===== config.mk =====
export PLATFORM = asap7
export DESIGN_NAME = rf_writeback_unit
export DESIGN_NICKNAME = d
export VERILOG_FILES = /design/src/rtl/rf_pkg.sv /design/src/rtl/wb_fifo.sv /design/src/rtl/rf_writeback_unit.sv
export SDC_FILE = /design/constraint.sdc
export NUM_CORES = 1
export LEC_CHECK = 0
export BUFFER_PORTS_ARGS = -buffer_cell BUFx2_ASAP7_75t_R
export CAP_MARGIN = 20
export CORE_MARGIN = 1.2
export CORE_UTILIZATION = 55
export CORNER = BC
export CTS_BUF_LIST = BUFx4_ASAP7_75t_R BUFx8_ASAP7_75t_R BUFx16f_ASAP7_75t_R
export CTS_CLUSTER_DIAMETER = 40
export CTS_CLUSTER_SIZE = 14
export DETAILED_ROUTE_END_ITERATION = 10
export PLACE_DENSITY = 0.8
export SLEW_MARGIN = 20
export SYNTH_ARGS = -nofsm -noshare
export SYNTH_HDL_FRONTEND = slang
export SYNTH_SLANG_ARGS = --single-unit

===== constraint.sdc =====
# times in ps, capacitances in fF
create_clock -name CLK -period 480 [get_ports CLK]
set_clock_uncertainty 5 [all_clocks]
set_input_delay 96 -clock CLK [delete_from_list [all_inputs] [get_ports CLK]]
set_output_delay 96 -clock CLK [all_outputs]
set_load 2 [all_outputs]

===== src/rtl/rf_pkg.sv =====
// Shared register-file constants and the writeback entry record.
package rf_pkg;
  localparam int RF_ADDR_W   = 4;
  localparam int RF_DATA_W   = 32;
  localparam int RF_NUM_REGS = 16;

  typedef struct packed {
    logic [RF_ADDR_W-1:0] addr;
    logic [RF_DATA_W-1:0] data;
  } wb_entry_t;
endpackage


===== src/rtl/wb_fifo.sv =====
// Dual-push / single-pop circular buffer of writeback entries.
// With RF_WB_COALESCE_EN it also exposes the tail address and a tail-data overwrite port.
module wb_fifo
  import rf_pkg::*;
#(
  parameter  int DEPTH = 4,
  localparam int PW    = $clog2(DEPTH),
  localparam int CW    = PW + 1
) (
  input  logic                              clk,
  input  logic                              rst_n,
  input  logic                              push0_i,
  input  wb_entry_t                         din0_i,
  input  logic                              push1_i,
  input  wb_entry_t                         din1_i,
  input  logic                              pop_i,
`ifdef RF_WB_COALESCE_EN
  input  logic                              ovr_i,
  input  logic [RF_DATA_W-1:0]              ovr_data_i,
  output logic [RF_ADDR_W-1:0]              tail_addr_o,
`endif
  output wb_entry_t                         head_o,
  output logic [CW-1:0]                     count_o,
  output logic [DEPTH-1:0]                  vld_o,
  output logic [DEPTH-1:0][RF_ADDR_W-1:0]   addr_o
);
  wb_entry_t        mem_q [DEPTH];
  logic [PW-1:0]    rptr_q, wptr_q, wptr1;
  logic [CW-1:0]    cnt_q;
  logic [DEPTH-1:0] vld_q;
  logic [1:0]       npush;

  assign npush = {1'b0, push0_i} + {1'b0, push1_i};
  assign wptr1 = wptr_q + PW'(1);

  always_ff @(posedge clk or negedge rst_n) begin
    if (!rst_n) begin
      rptr_q <= '0;
      wptr_q <= '0;
      cnt_q  <= '0;
      vld_q  <= '0;
    end else begin
      if (pop_i) begin
        vld_q[rptr_q] <= 1'b0;
        rptr_q        <= rptr_q + PW'(1);
      end
      // Pushes after the pop so a full-with-pop-and-push slot ends up valid.
      if (push0_i) vld_q[wptr_q] <= 1'b1;
      if (push1_i) vld_q[wptr1]  <= 1'b1;
      wptr_q <= wptr_q + PW'(npush);
      cnt_q  <= cnt_q + CW'(npush) - CW'(pop_i);
    end
  end

  always_ff @(posedge clk) begin
    if (push0_i) mem_q[wptr_q] <= din0_i;
    if (push1_i) mem_q[wptr1]  <= din1_i;
`ifdef RF_WB_COALESCE_EN
    if (ovr_i) mem_q[wptr_q - PW'(1)].data <= ovr_data_i;
`endif
  end

  assign head_o  = mem_q[rptr_q];
  assign count_o = cnt_q;
  assign vld_o   = vld_q;
`ifdef RF_WB_COALESCE_EN
  assign tail_addr_o = mem_q[wptr_q - PW'(1)].addr;
`endif

  always_comb begin
    addr_o = '0;
    for (int i = 0; i < DEPTH; i++) addr_o[i] = mem_q[i].addr;
  end

  a_no_overflow: assert property (@(posedge clk) disable iff (!rst_n)
    (int'(cnt_q) + int'(npush) - int'(pop_i)) <= DEPTH);
  a_no_underflow: assert property (@(posedge clk) disable iff (!rst_n)
    !(pop_i && cnt_q == '0));
endmodule


===== src/rtl/rf_writeback_unit.sv =====
// Register-file write initiator: arbitrates ALU (A) and load (B) writebacks into an
// in-order FIFO and issues one write per cycle. Optional macro: RF_WB_COALESCE_EN.
module rf_writeback_unit
  import rf_pkg::*;
#(
  parameter int DEPTH  = 4,
  parameter int DATA_W = RF_DATA_W,
  parameter int ADDR_W = RF_ADDR_W
) (
  input  logic                     CLK,
  input  logic                     RSTn,
  input  logic                     wr_a_valid,
  input  logic [ADDR_W-1:0]        wr_a_addr,
  input  logic [DATA_W-1:0]        wr_a_data,
  output logic                     wr_a_ready,
  input  logic                     wr_b_valid,
  input  logic [ADDR_W-1:0]        wr_b_addr,
  input  logic [DATA_W-1:0]        wr_b_data,
  output logic                     wr_b_ready,
  output logic [ADDR_W-1:0]        C,
  output logic [DATA_W-1:0]        PC,
  output logic                     RFLd,
  output logic [RF_NUM_REGS-1:0]   pending,
  output logic [$clog2(DEPTH):0]   wb_count
);
  localparam int CW = $clog2(DEPTH) + 1;

  logic [CW-1:0]                   cnt;
  logic                            acc_a, acc_b, pop;
  logic                            push0, push1;
  wb_entry_t                       ent_a, ent_b, din0, din1, head;
  logic [DEPTH-1:0]                f_vld;
  logic [DEPTH-1:0][RF_ADDR_W-1:0] f_addr;
  logic [ADDR_W-1:0]               c_q;
  logic [DATA_W-1:0]               pc_q;
  logic                            rfld_q;

  // Readiness uses the pre-edge count only; a same-cycle pop earns no credit.
  assign wr_b_ready = cnt < CW'(DEPTH);
  assign wr_a_ready = wr_b_valid ? (cnt <= CW'(DEPTH - 2)) : (cnt < CW'(DEPTH));
  assign acc_a      = wr_a_valid & wr_a_ready;
  assign acc_b      = wr_b_valid & wr_b_ready;
  assign pop        = cnt != '0;
  assign ent_a      = {wr_a_addr, wr_a_data};
  assign ent_b      = {wr_b_addr, wr_b_data};

`ifdef RF_WB_COALESCE_EN
  logic                 same_ab, have1, have2, ovr;
  logic [RF_ADDR_W-1:0] tail_addr;
  wb_entry_t            e1;

  // The load is older, so a same-register pair collapses to one entry carrying A's data.
  assign same_ab = acc_a & acc_b & (wr_a_addr == wr_b_addr);
  assign have1   = acc_a | acc_b;
  assign have2   = acc_a & acc_b & ~same_ab;
  assign e1      = acc_b ? {wr_b_addr, (same_ab ? wr_a_data : wr_b_data)} : ent_a;
  // With one entry the tail is the head being popped this edge, so only count>=2 merges.
  assign ovr     = have1 & (cnt >= CW'(2)) & (tail_addr == e1.addr);
  assign push0   = ovr ? have2 : have1;
  assign din0    = ovr ? ent_a : e1;
  assign push1   = ~ovr & have2;
  assign din1    = ent_a;
`else
  assign push0 = acc_a | acc_b;
  assign din0  = acc_b ? ent_b : ent_a;
  assign push1 = acc_a & acc_b;
  assign din1  = ent_a;
`endif

  wb_fifo #(.DEPTH(DEPTH)) u_fifo (
    .clk        (CLK),
    .rst_n      (RSTn),
    .push0_i    (push0),
    .din0_i     (din0),
    .push1_i    (push1),
    .din1_i     (din1),
    .pop_i      (pop),
`ifdef RF_WB_COALESCE_EN
    .ovr_i      (ovr),
    .ovr_data_i (e1.data),
    .tail_addr_o(tail_addr),
`endif
    .head_o     (head),
    .count_o    (cnt),
    .vld_o      (f_vld),
    .addr_o     (f_addr)
  );

  always_ff @(posedge CLK or negedge RSTn) begin
    if (!RSTn) begin
      c_q    <= '0;
      pc_q   <= '0;
      rfld_q <= 1'b0;
    end else begin
      rfld_q <= pop;
      if (pop) begin
        c_q  <= head.addr;
        pc_q <= head.data;
      end
    end
  end

  always_comb begin
    pending = '0;
    for (int i = 0; i < DEPTH; i++)
      if (f_vld[i]) pending[f_addr[i]] = 1'b1;
    if (rfld_q) pending[c_q] = 1'b1;
  end

  assign C        = c_q;
  assign PC       = pc_q;
  assign RFLd     = rfld_q;
  assign wb_count = cnt;
endmodule


==> results of run 1 <==
## layout make-up
| class | count | area [sq um] |
|---|---|---|
| Timing Repair Buffer | 150 | 11.30 |
| Sequential cell | 192 | 60.19 |
| Tap cell | 120 | 3.499 |
| Inverter | 206 | 9.010 |
| Tie cell | 48 | 2.100 |
| Fill cell | 1424 | 101.4 |
| Clock buffer | 23 | 6.357 |
| Clock inverter | 9 | 0.6415 |
| Multi-Input combinational cell | 688 | 72.33 |
## flip-flops by register name, indices dropped and copies added, names as in the netlist
register        flops
u_fifo.wptr_q       2
C                   4
u_fifo.vld_o        4
RFLd                1
u_fifo.mem_q      144
u_fifo.rptr_q       2
PC                 32
u_fifo.count_o      3
## critical path: stages, from the launching register on
cell and delay (ps):
DFFHQNx1 64, INVx1 26, AND2x2 25, AO32x1 23, OR3x1 21, BUFx2 16
## cells in the final DEF (no fill, tap or decap), types with 5 or more instances in the layout
cell type / count
AO21x1: 88
DFFASRHQNx1: 48
OAI21x1: 6
NOR2x1: 8
OR3x1: 60
BUFx3: 15
DFFHQNx1: 144
AND4x1: 8
AO21x2: 60
OR4x1: 5
INVx3: 6
AND2x2: 10
AO222x2: 36
OA21x2: 42
AO32x1: 124
TIEHIx1: 48
OA33x2: 6
BUFx16f: 18
NAND2x1: 76
AND3x1: 66
BUFx2: 133
INVx1: 206
AO33x2: 6
OA211x2: 75
## path summary, 6_finish.rpt
check	cells past startpoint	start	end
max	5	u_fifo.mem_q[0][34]	pending[4]
min	2	wr_a_data[16]	u_fifo.mem_q[2][16]
max reg2reg	5	u_fifo.count_o[2]	u_fifo.mem_q[0][18]
min reg2reg	2	PC[14]	PC[14]
max in group asynchronous	1	RSTn	u_fifo.rptr_q[0]
min in group asynchronous	1	RSTn	PC[10]
## power groups by stage
stage	Sequential (mW)	Combinational (mW)	Clock (mW)
final	1.38	2.02	0.646
after global routing	1.39	2.11	0.665
after CTS	1.38	2.01	0.646
after detailed placement	1.40	2.00	0
after global placement	1.39	1.99	0
after floorplan	1.33	1.81	0
## cell families after synthesis
logic type      after synthesis  share of synthesized area, %
xor+xnor                      4                        0.4253
other cells                   1                       0.02900
simple gates                237                         13.95
buf+inv                     316                         12.12
fa+ha+maj                     1                       0.08699
flops                       192                         39.90
compound gates              446                         33.49
## per-stage QoR
step / std cells / total power [mW] / area, sq um / utilization [%]
after detailed placement: 1404 / 3.402 / 158.4 / 59.38
after global placement: 1404 / 3.380 / 158.4 / 59.38
final: 1436 / 4.052 / 165.4 / 62.00
after floorplan: 1244 / 3.135 / 152.9 / -
after global routing: 1436 / 4.167 / 165.4 / 62.00
after CTS: 1436 / 4.037 / 165.4 / 62.00
## metal layers
metal | GRT usage [%] | routed length, um | up-vias
M1 | - | - | 4518
M4 | 2.796 | 537 | 140
M7 | 0 | 0 | -
M3 | 24.50 | 1806 | 1163
M2 | 28.35 | 1242 | 6507
M6 | 0 | 0 | 0
M5 | 2.823 | 119 | 0
==> run_results.csv, run 1 <==
group,metric,value,unit
outcome,outcome,"finished, final reports clean",
power,clockPowerShare,15.9,%
clocking,clk_pin_slew_worst_paths,14,ps
flow_run,maxCapViolations,0,
timing,timing.fmax,2.792,GHz
timing,worst_pin_slew,208.0,ps
grt,grt_pass1_vias,10730,
power,power.share.combinational,50.0,%
route,drt_iter0_drc,519,
route,drt-vias-per-instance,8.585,
synth,ys_seq_elements,192,
power,p_per_area,24490,nW/um^2
synth,syn_avg_cell_area,0.1260,sq um
placement,port_buffers,133,
setup_path,end_kind,"output pin",
timing,hold_violations,0,
synth,synth_top_area_cell,"DFFHQNx1",
route,routed_wl,3.706,mm
timing,timing.final.ws_setup,121.9,ps
cells_and_area,fin_nets,1379,
clocking,post-cts-setup-buffers,0,
floorplanning,fp-row-count,60,
grt,grt_pass1_wl,5.637,mm
synth,synth_warnings,1,
power,switching_share,34.07,%
placement,dp_hpwl,2.348,mm
floorplanning,die-area,359.5,sq um
clocking,cts_tree,"built",
cells_and_area,syn2layout_area_growth,9.666,%
power,p_leak,93.80,nW
route,drtAntennaViolNets,0,
clocking,cts_root_buffer,"BUFx4",
clocking,cts_htree_levels,4,
cells_and_area,layout-drive-gt1-share,32.37,%
timing,fin_crit_sh,74.61,%
route,dr.pass1.iters,4,
power,internal_power,2.671,mW
timing,drv_slew,0,
power,pwr-share-seq,34.1,%
timing,rsz0062_at_grt,"false",
floorplanning,io_pins,134,
floorplanning,die_w,18.96,um
synth,synthTopCellsByArea,"DFFHQNx1 28%, DFFASRHQNx1 12%, AO32x1 9.6%",
timing,totalNegativeSetupSlack,0,ps
setup_path,critPathMaxFanout,10,
grt,grt_max_degree,61,
floorplanning,core,266.8,sq um
power,peakVddDrop,10.13,mV
clocking,cts_made_buffers,17,
power,switching_power,1.380,mW
synth,yosysSeqAreaShare,39.90,%
synth,syn_inst,1197,
floorplanning,start_util,56.54,%
synth,yosysTopAreaCellShare,27.84,%
route,dr_total_vias,12330,
clocking,ctsHoldBuffers,0,
worst_hold_path,min_path_type,"primary input to flop",
synth,synth_common_cells,"206 x INVx1, 144 x DFFHQNx1, 124 x AO32x1, 88 x AO21x1, 84 x BUFx2",
synth,synth_async_sr_flop_share,25.00,%
placement,gp_congestion,0.5842,
cells_and_area,n_antenna_cell,0,
clocking,cts_resized,0,
setup_path,worst-endpoint-required,379,ps
clocking,cts.sink_count,192,
setup_path,worst-setup-path-type,"flop to output pin",
timing,finalCriticalPeriod,358.2,ps
route,drc,0,
clocking,clk_latency,81,ps
synth,yosysMostFrequentCell,"INVx1",
setup_path,startpoint_type,"flop",
timing,holdWs,27.61,ps
grt,gr-usage-all-layers,12.00,%
setup_path,worstPathArrival,257,ps
synth,ys_types,31,
grt,grt_remaining_overflow,0,
timing,setup_viol,0,
placement,pre_cts_ws,127.2,ps
route,wire_per_inst,2.581,um
synth,ys.flop_type,"DFFHQNx1",
timing,slew_headroom,35.01,%
synth,synth_area,150.8,sq um
floorplanning,die_y,18.96,um
setup_path,reg2reg_slack,138,ps
clocking,clk_path_buf_depth,2,
Note: power is estimated with default switching activity, not from simulation.
==> inputs of run 2 (changes only) <==
--- a/config.mk
+++ b/config.mk
@@ -8,13 +8,13 @@
 export BUFFER_PORTS_ARGS = -buffer_cell BUFx2_ASAP7_75t_R
 export CAP_MARGIN = 20
 export CORE_MARGIN = 1.2
-export CORE_UTILIZATION = 55
+export CORE_UTILIZATION = 54
 export CORNER = BC
 export CTS_BUF_LIST = BUFx4_ASAP7_75t_R BUFx8_ASAP7_75t_R BUFx16f_ASAP7_75t_R
 export CTS_CLUSTER_DIAMETER = 40
 export CTS_CLUSTER_SIZE = 14
 export DETAILED_ROUTE_END_ITERATION = 10
-export PLACE_DENSITY = 0.8
+export PLACE_DENSITY = 0.82
 export SLEW_MARGIN = 20
 export SYNTH_ARGS = -nofsm -noshare
 export SYNTH_HDL_FRONTEND = slang
==> constraint.sdc (replaced) <==
# times in ps, capacitances in fF
create_clock -name CLK -period 290 [get_ports CLK]
set_clock_uncertainty 5 [all_clocks]
set_input_delay 58 -clock CLK [delete_from_list [all_inputs] [get_ports CLK]]
set_output_delay 58 -clock CLK [all_outputs]
set_load 2 [all_outputs]
==> run 2 against run 1 <==
- the run now ends with negative hold slack, negative setup slack unresolved
- core utilization rose by 2.3 points
- via count rose by 5.7%
- combinational power rose by 83%
- power rose by 74%
- hold slack got worse by 31 ps
- sequential cell count did not move
- sequential share of layout area fell by 2.1 points
- critical endpoint is now pending[2]
- critical path depth did not move
- clock power rose by 72%
- critical path type unchanged
- final cell count rose by 7.3%
==> run_results.csv, run 2 (synthesized netlist as in run 1, its figures left out) <==
group,metric,value,unit
power,p_leak,102.8,nW
outcome,failed_checks,"negative hold slack, negative setup slack",
timing,timing.fmax,3.367,GHz
power,peakVddDrop,21.66,mV
timing,worst_pin_slew,241.5,ps
timing,setup_viol,3,
route,drtAntennaViolNets,0,
clocking,clk_path_buf_depth,2,
timing,totalNegativeSetupSlack,-13.50,ps
route,drt_iter0_drc,422,
setup_path,crit_chain,"NOR2x1, AND2x2, AO33x2, OR4x1, BUFx3",
setup_path,critPathBufInv,1,
clocking,clk_latency,83,ps
timing,rsz0062_at_grt,"true",
placement,dp_hpwl,2.475,mm
power,power,7.044,mW
timing,holdWs,-3.455,ps
grt,grt_pass1_wl,5.954,mm
route,wire_per_inst,2.565,um
cells_and_area,final_common_cell,"INVx1",
worst_hold_path,hold_end,"u_fifo.mem_q[2][11]",
flow_run,maxCapViolations,0,
grt,gr-usage-all-layers,12.65,%
route,drc,0,
grt,grt_remaining_overflow,0,
setup_path,critPathMaxFanout,4,
worst_hold_path,holdPathStages,3,
setup_path,cp_slowest_cell,"DFFASRHQNx1",
floorplanning,die_w,19.11,um
setup_path,worst-endpoint-required,227,ps
setup_path,worstPathArrival,234,ps
floorplanning,core,273.9,sq um
timing,hold_violations,15,
grt,grt_pass1_vias,11340,
clocking,cts.sink_count,192,
outcome,outcome,"finished, violations left",
route,drt-vias-per-instance,8.459,
cells_and_area,largest_register_ff_count,144,
setup_path,worst-setup-path-type,"flop to output pin",
power,p_per_area,39980,nW/um^2
route,dr.pass1.iters,4,
placement,port_buffers,133,
floorplanning,start_util,55.07,%
setup_path,startpoint_type,"flop",
setup_path,r2r-start,"u_fifo.rptr_q[0]",
worst_hold_path,min_path_type,"primary input to flop",
clocking,cts_tree,"built",
cells_and_area,n_antenna_cell,0,
setup_path,cp-startpoint,"u_fifo.vld_o[1]",
clocking,clk_pin_slew_worst_paths,16,ps
floorplanning,die-area,365.3,sq um
setup_path,critical-path-top-delay-family,"simple AND/OR/NAND/NOR gates",
timing,finalCriticalPeriod,297.0,ps
cells_and_area,fin_nets,1482,
floorplanning,io_pins,134,
cells_and_area,num-fill-cells,1413,
route,dr_total_vias,13040,
timing,fin_crit_sh,102.4,%
floorplanning,die_y,19.11,um
clocking,cts_htree_levels,4,
placement,gp_congestion,0.5798,
cells_and_area,syn2layout_area_growth,16.80,%
timing,slew_headroom,24.53,%
cells_and_area,layout-drive-gt1-share,39.25,%
route,routed_wl,3.952,mm
setup_path,worstReg2RegEnd,"PC[27]",
setup_path,reg2reg_slack,6,ps
clocking,cts_root_buffer,"BUFx4",
setup_path,rr_worst_depth,6,
timing,timing.final.ws_setup,-6.989,ps
worst_hold_path,hp-start,"wr_a_data[11]",
setup_path,end_kind,"output pin",
cells_and_area,regMostFlops,"u_fifo.mem_q",
clocking,cts_made_buffers,17,
floorplanning,fp-row-count,61,
cells_and_area,final_util,64.32,%
setup_path,max_stage_delay,52,ps
setup_path,cp_num_cells,5,
grt,grt_max_degree,102,
cells_and_area,mostFrequentLayoutCells,"200 x INVx1, 181 x BUFx2, 132 x DFFHQNx1, 124 x AO32x1, 88 x AO21x1",
timing,drv_slew,0,
## run 2: cell types whose count changed in the layout (fill, tap and decap cells not counted), sizes merged
cell     before  now
CKINVDC       0    2
INV         215  213
BUF         173  276
## run 2: worst max path at each step
stage | to | slack, ps
6_report | pending[2] | -7
5_1_grt | pending[2] | -10
4_1_cts | pending[2] | -4
3_5_place_dp | u_fifo.mem_q[2][17] | 42
3_3_place_gp | u_fifo.mem_q[2][9] | 43
2_1_floorplan | u_fifo.mem_q[0][0] | 76
## run 2: what timing repair did
item,CTS,global route
hold endpoints to repair,168,18
gates resized for setup,20,20
setup endpoints to repair,16,16
hold buffers,43,15
pin swaps,7,4
setup buffers,18,8
## run 2: area by class of cell
type                    count  area (sq um)  area share [%]
clock buffers              23         6.503           3.691
clock inverters             9         1.225          0.6951
inverters                 206         9.098           5.164
multi-input cells         688         72.62           41.22
flip-flops and latches    192         60.36           34.26
well taps                 122         3.558           2.019
tie cells                  48         2.100           1.192
repair buffers            253         20.72           11.76
## run 2: worst register-to-register path, stage by stage, from the launching register on
cell and delay (ps):
DFFASRHQNx1 51, BUFx24 26, BUFx16f 16, NAND2x1 111, OA211x2 25, OR3x1 15
OA21x2 17
## run 2: where the power goes
group | switching, mW | leakage [nW] | internal, mW
Combinational | 1.64 | 67.3 | 2.05
Clock | 0.435 | 7.08 | 0.677
Sequential | 0.309 | 28.5 | 1.94
## run 2: metrics by stage
stage          instance area (sq um)  worst slack, ps  hold slack (ps)  std cells
6_report                       176.2           -6.989           -3.455       1541
3_3_place_gp                   160.6            42.81            43.65       1424
2_1_floorplan                  152.9            76.47            36.10       1244
5_1_grt                        176.2           -9.947          0.01290       1541
3_5_place_dp                   160.6            42.19            43.91       1424
4_1_cts                        173.6           -4.282          0.03898       1517
## run 2: per-layer routing
| layer | track usage (%) | wire (um) | vias to the layer above |
|---|---|---|---|
| M1 | - | - | 4724 |
| M2 | 28.47 | 1202 | 6851 |
| M3 | 26.80 | 1990 | 1323 |
| M4 | 3.117 | 631 | 137 |
| M5 | 3.066 | 127 | 0 |
| M6 | 0 | 0 | 0 |
| M7 | 0 | 0 | - |
==> inputs of run 3 (changes only) <==
--- a/config.mk
+++ b/config.mk
@@ -5,16 +5,16 @@
 export SDC_FILE = /design/constraint.sdc
 export NUM_CORES = 1
 export LEC_CHECK = 0
-export BUFFER_PORTS_ARGS = -buffer_cell BUFx2_ASAP7_75t_R
 export CAP_MARGIN = 20
 export CORE_MARGIN = 1.2
-export CORE_UTILIZATION = 54
+export CORE_UTILIZATION = 55
 export CORNER = BC
 export CTS_BUF_LIST = BUFx4_ASAP7_75t_R BUFx8_ASAP7_75t_R BUFx16f_ASAP7_75t_R
 export CTS_CLUSTER_DIAMETER = 40
 export CTS_CLUSTER_SIZE = 14
 export DETAILED_ROUTE_END_ITERATION = 10
-export PLACE_DENSITY = 0.82
+export DONT_BUFFER_PORTS = 1
+export PLACE_DENSITY = 0.79
 export SLEW_MARGIN = 20
 export SYNTH_ARGS = -nofsm -noshare
 export SYNTH_HDL_FRONTEND = slang
==> run 3 against run 2 <==
- the run now ends clean
- die area down 1.6%
- clock power shrank 5%
- sequential cell count is the same
- global-route usage increased by 0.36 points
- final area fell by 0.66%
- first-iteration DRC count grew 18%
- worst setup slack better by 12 ps
- critical endpoint is now pending[11]
==> run_results.csv, run 3 (synthesized netlist as in run 1, its figures left out) <==
group,metric,value,unit
power,p_leak,100.5,nW
route,wl_m4,688,um
setup_path,reg2reg_slack,19,ps
setup_path,worst-setup-path-type,"flop to output pin",
clocking,cts_root_buffer,"BUFx4",
floorplanning,core,266.8,sq um
power,peakVddDrop,16.24,mV
worst_hold_path,min_path_type,"primary input to flop",
floorplanning,fp-row-count,60,
route,routed_wl,4.034,mm
outcome,outcome,"finished, final reports clean",
route,dr_total_vias,13150,
route,m3_wirelength,2.004,mm
cells_and_area,num-fill-cells,1330,
clocking,clk_latency,80,ps
grt,gr-usage-all-layers,13.01,%
route,drt-vias-per-instance,8.497,
timing,timing.fmax,3.504,GHz
timing,holdWs,1.405,ps
setup_path,worstReg2RegEnd,"u_fifo.mem_q[0][22]",
timing,setup_viol,0,
setup_path,worstPathArrival,222,ps
placement,dp_hpwl,2.472,mm
cells_and_area,final_util,65.60,%
power,power,6.976,mW
timing,totalNegativeSetupSlack,0,ps
route,topRoutingLayerUsed,"M5",
floorplanning,start_util,56.54,%
floorplanning,die_y,18.96,um
cells_and_area,final_cell_area,175.0,sq um
floorplanning,die-area,359.5,sq um
clocking,cts.sink_count,192,
timing,finalCriticalPeriod,285.4,ps
setup_path,max_stage_delay,44,ps
worst_hold_path,hold_end,"u_fifo.mem_q[0][10]",
setup_path,crit_chain,"BUFx3, OR3x1, OA33x2, AND3x1, INVx2",
grt,grt_remaining_overflow,0,
setup_path,worst-endpoint-required,227,ps
cells_and_area,syn2layout_area_growth,16.03,%
route,drtAntennaViolNets,0,
placement,port_buffers,0,
route,drt_iter0_drc,496,
placement,dp.cells,1293,
setup_path,critical-path-top-delay-family,"flip-flops",
setup_path,r2r-start,"u_fifo.count_o[2]",
cells_and_area,largest_register_ff_count,144,
power,p_per_area,39860,nW/um^2
floorplanning,io_pins,134,
cells_and_area,mostFrequentLayoutCells,"212 x BUFx2, 199 x INVx1, 135 x DFFHQNx1, 124 x AO32x1, 88 x AO21x1",
flow_run,maxCapViolations,0,
route,drc,0,
floorplanning,die_w,18.96,um
route,wl_m2,1.212,mm
placement,pre_cts_ws,47.06,ps
route,dr.pass1.iters,4,
cells_and_area,fin_nets,1491,
cells_and_area,regMostFlops,"u_fifo.mem_q",
placement,place_area,150.8,sq um
clocking,cts_htree_levels,4,
setup_path,critPathBufInv,2,
setup_path,rr_worst_depth,7,
clocking,clk_pin_slew_worst_paths,15,ps
route,wire_per_inst,2.606,um
timing,hold_violations,0,
cells_and_area,layout-drive-gt1-share,38.80,%
cells_and_area,final_common_cell,"BUFx2",
worst_hold_path,hp-start,"wr_b_data[10]",
cells_and_area,n_antenna_cell,0,
grt,grt_max_degree,50,
worst_hold_path,holdPathStages,3,
timing,worst_pin_slew,213.9,ps
setup_path,startpoint_type,"flop",
grt,grt_pass1_vias,11450,
placement,gp_congestion,0.5787,
setup_path,end_kind,"output pin",
timing,slew_headroom,33.14,%
grt,grt_pass1_wl,6.059,mm
setup_path,critPathMaxFanout,4,
cells_and_area,fin_cells,1548,
timing,fin_crit_sh,98.42,%
setup_path,cp_slowest_cell,"DFFASRHQNx1",
timing,drv_slew,0,
clocking,cts_tree,"built",
clocking,clk_path_buf_depth,2,
clocking,cts_made_buffers,17,
timing,timing.final.ws_setup,4.591,ps
## run 3: changes by cell type in the layout (fill, tap and decap cells not counted), moves of 3 or more
cell	change
INVx4	+3
BUFx8	-3
DFFHQNx2	-3
BUFx3	-16
INVx6	+5
DFFHQNx1	+3
BUFx2	+31
BUFx6f	-4
AND3x2	-7
AND3x1	+8
BUFx16f	-3
## run 3: layer usage
layer	global-route usage, %	vias to the layer above
M4	3.246	144
M2	29.66	6909
M6	0	0
M7	0	-
M1	-	4742
M3	27.23	1359
M5	3.088	0
## run 3: layout make-up
cell class | count | area (sq um) | area share (%)
Inverter | 206 | 9.113 | 5.207
Tap cell | 120 | 3.499 | 1.999
Clock buffer | 17 | 5.234 | 2.991
Tie cell | 48 | 2.100 | 1.200
Clock inverter | 15 | 2.187 | 1.250
Sequential cell | 192 | 60.32 | 34.46
Multi-Input combinational cell | 688 | 72.33 | 41.33
Timing Repair Buffer | 262 | 20.24 | 11.56
## run 3: tightest hold or removal path, stage by stage
cell and delay [ps]:
BUFx2 13, AO32x1 14, AO21x2 14
## run 3: worst max-delay path by stage
stage,from,endpoint,depth (start not counted)
floorplan,wr_b_valid,u_fifo.mem_q[0][0],8
global placement,u_fifo.count_o[2],u_fifo.mem_q[3][9],5
detailed placement,u_fifo.count_o[2],u_fifo.mem_q[2][32],5
CTS,u_fifo.mem_q[3][35],pending[7],4
global route,u_fifo.mem_q[1][33],pending[15],5
finish,C[0],pending[11],5
## run 3: power by group
| group | internal [mW] | switching [mW] | total, mW |
|---|---|---|---|
| logic | 2.03 | 1.63 | 3.66 |
| registers | 1.93 | 0.327 | 2.26 |
| clock network | 0.579 | 0.474 | 1.05 |
## run 3: what timing repair did
item | 4_1_cts | 5_1_grt
hold buffers | 204 | 8
gates resized for setup | 10 | 6
setup endpoints to repair | 12 | 12
endpoints found under the hold margin | 195 | 11
pin swaps | 0 | 6
setup buffers | 3 | 8
gates cloned | 0 | 0
